**src/rtl/encode_cxa_pkg.sv**
```systemverilog
// Shared definitions for the tank level encoder and its decoder:
// level code constants, FSM state encoding and the thermometer classifier.
package encode_cxa_pkg;

  localparam logic [2:0] NV_VAZIO = 3'b000;
  localparam logic [2:0] NV_1     = 3'b001;
  localparam logic [2:0] NV_2     = 3'b010;
  localparam logic [2:0] NV_3     = 3'b011;
  localparam logic [2:0] NV_CHEIO = 3'b100;
  localparam logic [2:0] NV_FALHA = 3'b111;

  typedef enum logic [1:0] {
    ST_SETTLE = 2'd0,
    ST_TRACK  = 2'd1,
    ST_FAULT  = 2'd2
  } state_e;

  typedef struct packed {
    logic       ok;
    logic [2:0] code;
  } level_t;

  // Map a wet/dry switch pattern to a level; anything that is not a
  // thermometer code (a wet switch above a dry one) is physically impossible.
  function automatic level_t classify(input logic [3:0] pat);
    level_t r;
    case (pat)
      4'b0000: r = '{ok: 1'b1, code: NV_VAZIO};
      4'b0001: r = '{ok: 1'b1, code: NV_1};
      4'b0011: r = '{ok: 1'b1, code: NV_2};
      4'b0111: r = '{ok: 1'b1, code: NV_3};
      4'b1111: r = '{ok: 1'b1, code: NV_CHEIO};
      default: r = '{ok: 1'b0, code: NV_FALHA};
    endcase
    return r;
  endfunction

endpackage

```
**src/rtl/encode_cxa_debounce_vec.sv**
```systemverilog
// Width-N two-flop synchroniser plus debounce counter. Emits the current
// candidate pattern and a one-cycle accept strobe once the pattern has been
// stable for DEBOUNCE_CYCLES cycles. Each stable pattern is accepted once.
module debounce_vec #(
  parameter int W               = 4,
  parameter int DEBOUNCE_CYCLES = 1000,
  parameter int CNT_W           = 16
) (
  input  logic         clk_i,
  input  logic         rst_i,
  input  logic [W-1:0] d_i,
  output logic [W-1:0] cand_o,
  output logic         accept_o
);

  localparam logic [CNT_W-1:0] CNT_MAX = CNT_W'(DEBOUNCE_CYCLES - 1);

  logic [W-1:0]     sync1_q, sync2_q;
  logic [1:0]       vld_q;        // synchroniser fill tracking after reset
  logic [W-1:0]     cand_q, cand_d;
  logic             cand_vld_q, cand_vld_d;
  logic [CNT_W-1:0] cnt_q, cnt_d;
  logic             acc_q, acc_d;
  logic             accept_s;

  // Accept once: pattern stable, count reached, not yet accepted.
  assign accept_s = vld_q[1] && cand_vld_q && (sync2_q == cand_q) &&
                    (cnt_q == CNT_MAX) && !acc_q;

  // Debounce next-state: reload on any difference, else count and saturate.
  always_comb begin
    cand_d     = cand_q;
    cand_vld_d = cand_vld_q;
    cnt_d      = cnt_q;
    acc_d      = acc_q;
    if (!vld_q[1]) begin
      // Synchroniser output is not yet meaningful after reset.
      cnt_d = '0;
    end else if (!cand_vld_q || (sync2_q != cand_q)) begin
      cand_d     = sync2_q;
      cand_vld_d = 1'b1;
      cnt_d      = '0;
      acc_d      = 1'b0;
    end else begin
      if (cnt_q != CNT_MAX) begin
        cnt_d = cnt_q + CNT_W'(1);
      end else begin
        cnt_d = cnt_q;
      end
      if (accept_s) begin
        acc_d = 1'b1;
      end else begin
        acc_d = acc_q;
      end
    end
  end

  // Synchroniser, fill tracking and debounce state registers.
  always_ff @(posedge clk_i) begin
    if (rst_i) begin
      sync1_q    <= '0;
      sync2_q    <= '0;
      vld_q      <= 2'b00;
      cand_q     <= '0;
      cand_vld_q <= 1'b0;
      cnt_q      <= '0;
      acc_q      <= 1'b0;
    end else begin
      sync1_q    <= d_i;
      sync2_q    <= sync1_q;
      vld_q      <= {vld_q[0], 1'b1};
      cand_q     <= cand_d;
      cand_vld_q <= cand_vld_d;
      cnt_q      <= cnt_d;
      acc_q      <= acc_d;
    end
  end

  assign cand_o   = cand_q;
  assign accept_o = accept_s;

endmodule

```
**src/rtl/encode_cxa.sv**
```systemverilog
// Tank level encoder: debounces four float switches, classifies the
// thermometer pattern and drives a registered level code with valid,
// change and fault flags.
module encode_cxa
  import encode_cxa_pkg::*;
#(
  parameter int DEBOUNCE_CYCLES = 1000,
  parameter int CNT_W           = 16
) (
  input  logic       clk,
  input  logic       rst,
  input  logic [3:0] Sens,
  output logic       Nv2,
  output logic       Nv1,
  output logic       Nv0,
  output logic       NvValid,
  output logic       NvChg,
  output logic       Fault
);

  logic [3:0] cand_s;
  logic       accept_s;
  level_t     lvl_s;

  state_e     state_q, state_d;
  logic [2:0] nv_q, nv_d;
  logic       valid_q, valid_d;
  logic       chg_q, chg_d;
  logic       fault_q, fault_d;

  debounce_vec #(
    .W               (4),
    .DEBOUNCE_CYCLES (DEBOUNCE_CYCLES),
    .CNT_W           (CNT_W)
  ) u_deb (
    .clk_i    (clk),
    .rst_i    (rst),
    .d_i      (Sens),
    .cand_o   (cand_s),
    .accept_o (accept_s)
  );

  assign lvl_s = classify(cand_s);

  // Next-state and output logic; only an accept strobe can move anything.
  always_comb begin
    state_d = state_q;
    nv_d    = nv_q;
    valid_d = valid_q;
    fault_d = fault_q;
    chg_d   = 1'b0;
    if (accept_s) begin
      if (lvl_s.ok) begin
        state_d = ST_TRACK;
        nv_d    = lvl_s.code;
        valid_d = 1'b1;
        fault_d = 1'b0;
        case (state_q)
          ST_SETTLE: chg_d = 1'b1;   // first level after reset always announced
          ST_TRACK:  chg_d = (lvl_s.code != nv_q);
          ST_FAULT:  chg_d = 1'b1;   // leaving 111 is always a change
          default:   chg_d = 1'b1;
        endcase
      end else begin
        state_d = ST_FAULT;
        nv_d    = NV_FALHA;
        valid_d = 1'b0;
        fault_d = 1'b1;
        chg_d   = (nv_q != NV_FALHA);
      end
    end else begin
      chg_d = 1'b0;
    end
  end

  // State and output registers.
  always_ff @(posedge clk) begin
    if (rst) begin
      state_q <= ST_SETTLE;
      nv_q    <= NV_VAZIO;
      valid_q <= 1'b0;
      chg_q   <= 1'b0;
      fault_q <= 1'b0;
    end else begin
      state_q <= state_d;
      nv_q    <= nv_d;
      valid_q <= valid_d;
      chg_q   <= chg_d;
      fault_q <= fault_d;
    end
  end

  assign {Nv2, Nv1, Nv0} = nv_q;
  assign NvValid         = valid_q;
  assign NvChg           = chg_q;
  assign Fault           = fault_q;

endmodule

```
**config.mk**
```make
export PLATFORM = ihp-sg13g2
export DESIGN_NAME = encode_cxa
export DESIGN_NICKNAME = d
export VERILOG_FILES = /design/src/rtl/encode_cxa_pkg.sv /design/src/rtl/encode_cxa_debounce_vec.sv /design/src/rtl/encode_cxa.sv
export SDC_FILE = /design/constraint.sdc
export NUM_CORES = 1
export LEC_CHECK = 0
export BUFFER_PORTS_ARGS = -buffer_cell sg13g2_buf_2
export CORE_MARGIN = 17
export CORE_UTILIZATION = 55
export CTS_BUF_LIST = sg13g2_buf_8
export CTS_CLUSTER_DIAMETER = 30
export DETAILED_ROUTE_END_ITERATION = 8
export PLACE_DENSITY_LB_ADDON = 0.25
export RECOVER_POWER = 25
export SLEW_MARGIN = 20
export SYNTH_ARGS = -nofsm -noshare
export SYNTH_HDL_FRONTEND = slang
export SYNTH_SLANG_ARGS = --single-unit
```
**constraint.sdc**
```tcl
create_clock -name clk -period 1.2 [get_ports clk]
set_input_delay 0.12 -clock clk [delete_from_list [all_inputs] [get_ports clk]]
set_output_delay 0.12 -clock clk [all_outputs]
set_load 0.005 [all_outputs]
```
* Word level (Yosys, flattened, before mapping) *
Cells that the tools add are included.

operators by class
  add/subtract/negate cells = 1
  eq/ne operators = 11
  muxes and demuxes = 10
  bitwise gates (word level) = 2
  reductions and logical operators = 13

operators by type and width
  operator               number
  $pmux 4 s5             1
  $add 16x1->16 const B  1
  $eq 16x10->1 const B   1
  $ne 16x10->1 const B   1
  $mux 1                 7
  $eq 4x1->1 const B     1
  $eq 4x2->1 const B     1
  $eq 4x3->1 const B     1
  $eq 4x4->1             1
  $eq 4x4->1 const B     1
  $logic_and 1x1->1      4
  $logic_not 4->1        1
  $ne 4x4->1             1
  $reduce_and 2->1       2
  $mux 3                 1
  $ne 3x3->1             1
  $ne 3x3->1 const B     1
  $reduce_or 3->1        1
  $eq 2x1->1 const B     1
  $logic_not 1->1        2
  $mux 2                 1
  $not 1->1              2
  $reduce_bool 2->1      1
  $reduce_or 2->1        1
  $logic_or 1x1->1       1

storage, ports and cells
  bits in registers = 40
  input bits = 6
  output and inout bits = 6
  logic and storage cells = 50

* Depth between registers and ports, before layout *
Gate-level depths: netlist of run 1.

  word-level depth = 6
  depth in mapped cells = 7
  depth with buffers taken out = 5

* By module *
A second synthesis of run 1 with hierarchy kept.

second synthesis, totals
  cells, all modules = 180
  area total of the unflattened synthesis = 3253.2 µm²

modules (own cells, without submodules)
  module        times used  cells an instance  area each (µm²)  sequential area each (µm²)
  debounce_vec  1           132                2576.4           1567.6
  encode_cxa    1           48                 676.7            293.9

* Worst setup path before layout of run 1 *
No wires, ideal clock.

  kind = reg2reg
  start point = register u_deb.cnt_q[10]
  end point = register nv_q[1]
  data arrival time = 1.141 ns
  path slack = -0.064 ns
  stages on the path, launching flop included = 6
  cell sequence = dfrbpq_1 -> nor4_2 -> nand3b_1 -> or4_1 -> nor4_2 -> mux2_1

between the ends
  cells in the longest elaborated chain, start to end = 3

RTL lines
  item                      RTL line                       text
  start: declaration        encode_cxa_debounce_vec.sv:22  logic [CNT_W-1:0] cnt_q, cnt_d;
  start signal: assignment  encode_cxa_debounce_vec.sv:74  cnt_q <= cnt_d;
  $eq 16x10->1              encode_cxa_debounce_vec.sv:28  (cnt_q == CNT_MAX) && !acc_q;
  $logic_and 1x1->1         encode_cxa_debounce_vec.sv:27  assign accept_s = vld_q[1] && cand_vld_q && (sync2_q == cand_q) &&
  $logic_and 1x1->1         encode_cxa_debounce_vec.sv:28
  end signal: assignment    encode_cxa.sv:86               nv_q <= nv_d;
  end: declaration          encode_cxa.sv:26               logic [2:0] nv_q, nv_d;

Every way passes these cells.
A chain may end at the register's enable or synchronous reset.

* Final worst setup path of run 1 *
  start point = register u_deb.cnt_q[15]
  end point = register nv_q[2]

The elaborated chain is that of the path after synthesis.

==> results of run 1 <==
==> state kept, by name, summed over array words and instances (netlist names) <==
register          count
u_deb.cand_vld_q      1
u_deb.acc_q           1
u_deb.sync1_q         4
nv_q                  3
u_deb.cand_o          4
u_deb.cnt_q          16
u_deb.vld_q           2
NvChg                 1
state_q               2
u_deb.sync2_q         4
==> kinds of logic after synthesis <==
kind of cell / Yosys count
xor gates and xnor gates: 20
AOI/OAI and AO/OA: 20
DFF: 38
muxes: 6
buffers and inverters: 14
other: 1
and+or+nand+nor: 92
==> area by class of cell <==
type | instances | share of cell area
clock buffers | 9 | 0.0500
tie cells | 38 | 0.0649
flip-flops and latches | 38 | 0.440
repair buffers | 47 | 0.0867
inverters | 5 | 0.00640
clock inverters | 7 | 0.00897
multi-input cells | 138 | 0.343
==> worst min-delay path by stage <==
stage                           from  depth (start not counted)          endpoint  slack (ns)
floorplan                        rst                          1    u_deb.vld_q[0]        0.19
global placement    u_deb.sync1_q[3]                          1  u_deb.sync2_q[3]        0.25
detailed placement  u_deb.sync1_q[1]                          1  u_deb.sync2_q[1]        0.25
CTS                          Sens[2]                          2  u_deb.sync1_q[2]        0.09
global route                 Sens[0]                          2  u_deb.sync1_q[0]        0.09
finish                       Sens[2]                          2  u_deb.sync1_q[2]        0.10
==> power by group through the flow <==
stage | Clock [mW] | Sequential (mW) | Combinational (mW)
2_1_floorplan | 0 | 1.75 | 0.0582
3_3_place_gp | 0 | 1.76 | 0.0722
3_5_place_dp | 0 | 1.76 | 0.0737
4_1_cts | 0.921 | 1.74 | 0.0739
5_1_grt | 0.988 | 1.74 | 0.0899
6_report | 0.910 | 1.74 | 0.0799
==> worst max-delay path, cell delays in order (launching register included) <==
cell      delay [ns]
dfrbpq_2        0.19
nor4_2          0.13
nand3b_1        0.13
or4_1           0.21
nor4_2          0.12
buf_2           0.14
mux2_1          0.17
==> routing by layer <==
layer / GRT usage / vias up / routed length [um]
Metal1: - / 812 / -
Metal3: 0.0829 / 33 / 1870
Metal5: 0 / - / 0
Metal4: 0.00415 / 0 / 152
Metal2: 0.152 / 593 / 3020
==> synth_stat cells <==
| library cell | count | area share |
|---|---|---|
| dfrbpq_1 | 38 | 0.54 |
| inv_1 | 5 | 0.0079 |
| buf_4 | 3 | 0.013 |
| and3_1 | 2 | 0.0074 |
| or3_2 | 1 | 0.0042 |
| o21ai_1 | 5 | 0.013 |
| and2_1 | 5 | 0.013 |
| nand3b_1 | 1 | 0.0037 |
| mux2_1 | 6 | 0.032 |
| or4_1 | 2 | 0.0084 |
| xor2_1 | 10 | 0.042 |
| buf_2 | 2 | 0.0053 |
| a21o_1 | 1 | 0.0037 |
| nor3_1 | 7 | 0.018 |
| nand2b_1 | 8 | 0.021 |
| nor4_2 | 2 | 0.013 |
| nand2_1 | 9 | 0.019 |
| a221oi_1 | 3 | 0.013 |
| or2_1 | 2 | 0.0053 |
| nand3_1 | 8 | 0.021 |
| nor2b_1 | 18 | 0.047 |
| nor4_1 | 1 | 0.0032 |
| or3_1 | 2 | 0.0074 |
| nand4_1 | 4 | 0.013 |
| a21oi_1 | 11 | 0.029 |
| buf_1 | 4 | 0.0084 |
| nor2_1 | 20 | 0.042 |
| xnor2_1 | 10 | 0.042 |
| tiehi | 1 | 0.0021 |
==> timing repair <==
action,4_1_cts,5_1_grt
hold endpoints to repair,0,0
gates resized for setup,0,4
hold buffers,0,0
setup endpoints to repair,0,20
setup buffers,0,5
==> through the flow <==
step | instance area (um^2) | worst slack [ns]
after floorplan | 3710 | -0.0271
after global placement | 3950 | 0.0352
after detailed placement | 3950 | 0.0210
after CTS | 4200 | 0.00413
after global routing | 4250 | -0.0950
final | 4250 | -0.00546
==> reports/qor.txt, run 1 <==
Port Buf Inserts: 11
Worst Setup End Kind: flip-flop
Die Y: 113 um
XOR/XNOR Fraction of Synth Area: 0.0844
r2r endpoint: nv_q[2]
first-pass GRT wire length: 8.14 mm
CTS clk-pin slew, worst paths: 0.03 ns
CTS tree: done
Die Wd: 113 um
Syn Inst Count: 191
Pre-Repair DR Iteration Count: 5
vias: 1438
main combinational cell family by area after synthesis: simple AND/OR/NAND/NOR gates
Synth Register Bits: 38
DRT antenna net count: 0
fin nets: 283
Max clock buf depth: 2
dpl cells: 261
pins over their fanout limit: 0
drt first-iter violations: 134
gr ovfl total: 0
Tap Cells: 0
Worst setup SP type: flip-flop
fmax: 830 MHz
failing checks: negative setup slack
max_slew headroom: 0.918
Switching Share: 0.145
CTS buffer count: 9
initial antenna violation count: 0
die area: 12800 um^2
Rows: 20
multi-input logic area: 1460 um^2
post-synthesis compound-gate area fraction: 0.0586
Static Leak: 125 nW
Worst-Margin Slew: 0.206 ns
Yosys warnings: 1
commonest non-fill, non-tap cells in the layout: tiehi (38), dfrbpq_1 (34), buf_1 (32)
Seq pwr share: 0.638
H-tree lvl count: 3
mux cell area share after synthesis: 0.0317
Cell Pwr Density: 643 nW/um^2
Critical Path AT: 1.25 ns
Setup CP Type: flip-flop to flip-flop
VDD IR max: 11.3 mV
CP Capture Point: nv_q[2]
Max Clock Skew: 0.00413 ns
hold_ws: 0.102 ns
Final Util: 0.714
fill cell count: 288
Seq/Total Area, Yosys: 0.541
DRT Wirelength: 5.05 mm
# clock sinks: 38
syn_area_per_cell: 18.0 um^2
TNS Setup: -0.00864 ns
commonest non-fill, non-tap cell in the layout: tiehi
Starting Density: 0.578
combinational share of power: 0.029
status: finished, violations left
share of layout cells above drive strength 1: 0.113
critical path peak fanout: 5
Worst Setup SP: u_deb.cnt_q[15]
post-layout min period: 1.21 ns
DR vias/cell: 5.10
cell area after synthesis: 3440 um^2
GR Util All Layers: 0.0575
sequential standard cell area: 1870 um^2
reg2reg setup slack: -0.005 ns
Slew Viols, Final: 0
simple-gate area share of the yosys netlist: 0.247
pin count of the biggest net entering global routing: 9
CP required: 1.25 ns
number of global-route vias before repair: 1456
core box area: 5950 um^2
Hold Path Class: primary input to flip-flop
DP HPWL: 3.67 mm
fin cells: 282
RR Startpoint: u_deb.cnt_q[15]
DRC: 0
ant diodes: 0
Synth cell types: 29
Final Power: 2.73 mW
# IOs: 12
number of hold violations in the final report: 0
area delta synth->final: 23.6%
RD Place Congestion: 0.455
Max Cap Viol: 0
setup slack after layout: -0.00546 ns
CTS root buf: buf_8
reg2reg path depth: 6
Clk Latency, worst-skew pair: 0.17 ns
Clk pwr share: 0.333
Internal Power: 2.34 mW
Avg WL per Cell: 17.9 um
net switching power: 396 uW
# setup viols final: 2
fin crit share: 1.00
RSZ-0062 raised after global routing: yes
Note: power is estimated with default switching activity, not from simulation.
==> run 2: changes to the inputs <==
Settings changed: ABC_AREA set to 1, CORE_UTILIZATION 55 to 54.
==> reports/qor.txt, run 2 <==
RSZ-0062 raised after global routing: yes
Seq/Total Area, Yosys: 0.572 (+0.0302)
Max Used Layer: Metal4
status: finished, final reports clean
Static Leak: 129 nW (+2.6%)
WL Metal2: 2.65 mm (-13%)
XOR/XNOR Fraction of Synth Area: 0.0223 (-0.0621)
H-tree lvl count: 3 (unchanged)
Synth top area share: 0.572 (+0.0302)
pin count of the biggest net entering global routing: 9 (unchanged)
Synth cell types: 24 (-17%)
fmax: 858 MHz (+3.5%)
Port Buf Inserts: 11 (unchanged)
vias: 1459 (+1.5%)
die area: 12500 um^2 (-2.5%)
main combinational cell family by area after synthesis: simple AND/OR/NAND/NOR gates
Max Cap Viol: 0 (unchanged)
# setup viols final: 0 (-2)
Yosys warnings: 1 (unchanged)
Pre-Repair DR Iteration Count: 4 (-1)
initial antenna violation count: 0 (unchanged)
Setup CP Type: flip-flop to flip-flop
GR Util All Layers: 0.0555 (-0.00192)
Worst setup SP type: flip-flop
simple-gate area share of the yosys netlist: 0.252 (+0.00488)
CP required: 1.24 ns (about the same)
cell area after synthesis: 3260 um^2 (-5.3%)
TNS Setup: 0 ns (+0.00864 ns)
core box area: 5840 um^2 (-1.8%)
mux cell area share after synthesis: 0 (-0.0317)
WL Metal3: 1.95 mm (+4.1%)
post-synthesis compound-gate area fraction: 0.0958 (+0.0372)
commonest non-fill, non-tap cells in the layout: tiehi (38), dfrbpq_1 (36), buf_1 (26)
number of hold violations in the final report: 0 (unchanged)
Syn Inst Count: 204 (+6.8%)
DP HPWL: 3.52 mm (-4.0%)
Tap Cells: 0 (unchanged)
DRT antenna net count: 0 (unchanged)
VDD IR max: 7.37 mV (-35%)
fin crit share: 0.971 (-0.0339)
RD Place Congestion: 0.454 (-0.11%)
syn_area_per_cell: 16.0 um^2 (-11%)
Critical Path AT: 1.21 ns (-0.04 ns)
critical path peak fanout: 4 (-1)
first-pass GRT wire length: 7.73 mm (-5.0%)
Die Wd: 112 um (-1.2%)
fin nets: 297 (+4.9%)
Synth area leaders: dfrbpq_1 (57%), nor2_1 (6.0%), a21oi_1 (5.6%)
Hold Path Class: primary input to flip-flop
ant diodes: 0 (unchanged)
gr ovfl total: 0 (unchanged)
Post-synth top flop: dfrbpq_1
Cell Pwr Density: 655 nW/um^2 (+1.9%)
# IOs: 12 (unchanged)
post-layout min period: 1.16 ns (-0.0406 ns)
Avg WL per Cell: 16.0 um (-11%)
DRT Wirelength: 4.64 mm (-8.0%)
max_slew headroom: 0.934 (+0.0163)
Rows: 20 (unchanged)
most flop-heavy register: u_deb.cnt_q
# clock sinks: 38 (unchanged)
commonest non-fill, non-tap cell in the layout: tiehi
CTS root buf: buf_8
hold buffers post-CTS: 0 (unchanged)
CTS buffer count: 9 (unchanged)
Max Clock Skew: 0.00262 ns (-0.00151 ns)
area delta synth->final: 27.4%
DR vias/cell: 5.01 (-1.7%)
Final Power: 2.72 mW (-0.48%)
DR WL Metal4: 50 um (-67%)
design area: 4150 um^2 (-2.3%)
DRC: 0 (unchanged)
number of global-route vias before repair: 1496 (+2.7%)
Worst-Margin Slew: 0.165 ns (-0.0410 ns)
Yosys top cell by area: dfrbpq_1
drt first-iter violations: 42 (-69%)
Slew Viols, Final: 0 (unchanged)
Starting Density: 0.557 (-0.0203)
max FFs per register: 16 (unchanged)
Synth Register Bits: 38 (unchanged)
leading cell type by number of instances after synthesis: dfrbpq_1
Die Y: 112 um (-1.2%)
placed inst area: 3780 um^2 (-4.3%)
Max clock buf depth: 2 (unchanged)
pins over their fanout limit: 0 (unchanged)
share of layout cells above drive strength 1: 0.175 (+0.0618)
Synth top cells by count: dfrbpq_1 (38), nor2_1 (27), inv_1 (24), nand2_1 (24), a21oi_1 (20)
CTS clk-pin slew, worst paths: 0.03 ns (about the same)
Worst Setup End Kind: flip-flop
Clk Latency, worst-skew pair: 0.17 ns (about the same)
Final Util: 0.710 (-0.00378)
CTS tree: done
[run 2: cell type report]
type                            instances  area (um^2)
Tie cell                               38          276
Fill cell                             270         1690
Timing Repair Buffer                   42          359
Clock buffer                            9          212
Clock inverter                          2         10.9
Sequential cell                        38         1870
Multi-Input combinational cell        136         1280
Inverter                               26          149
[run 2: final timing paths]
kind / start / end / slack (ns) / cells past startpoint
hold reg to reg: u_deb.vld_q[0] / u_deb.vld_q[1] / 0.26 / 1
hold / removal: Sens[3] / u_deb.sync1_q[3] / 0.10 / 2
setup reg to reg: u_deb.cnt_q[3] / u_deb.cnt_q[12] / 0.04 / 7
setup / recovery: u_deb.cnt_q[3] / u_deb.cnt_q[12] / 0.04 / 7
[run 2: power breakdown]
part / internal [mW] / switching [mW]
sequential: 1.75 / 0.0100
clock: 0.554 / 0.312
combinational: 0.0385 / 0.0586
[run 2: worst max-delay path: stages (launching register included)]
cell      delay, ns
dfrbpq_1       0.21
inv_1          0.10
nor4_2         0.18
nand3_1        0.18
buf_1          0.12
nor2_2         0.11
o21ai_1        0.08
a21oi_1        0.06
[run 2: layer usage]
metal,vias up,track usage
Metal3,10,0.0859
Metal5,-,0
Metal2,622,0.143
Metal1,827,-
Metal4,0,0
[run 2: cell families (layout without fill, tap and decap cells)]
logic type      after synthesis  count (layout)
simple gates                 97              97
xor+xnor                      5               5
buf+inv                      29              79
flops                        38              38
other cells                   1              38
compound gates               34              34
[run 2: what timing repair did]
action                     in CTS  in global routing
gates cloned                    0                  0
pin swaps                       0                  7
setup endpoints to repair       3                 23
gates resized for setup         2                 23
setup buffers                   0                  8
[run 2: stage by stage]
step           std cells  hold slack, ns  worst slack [ns]
3_5_place_dp         273           0.248           0.00190
3_3_place_gp         273           0.248           0.00646
4_1_cts              284          0.0968           0.00410
6_report             291           0.104            0.0352
5_1_grt              291          0.0975           -0.0676
2_1_floorplan        241           0.173            0.0907
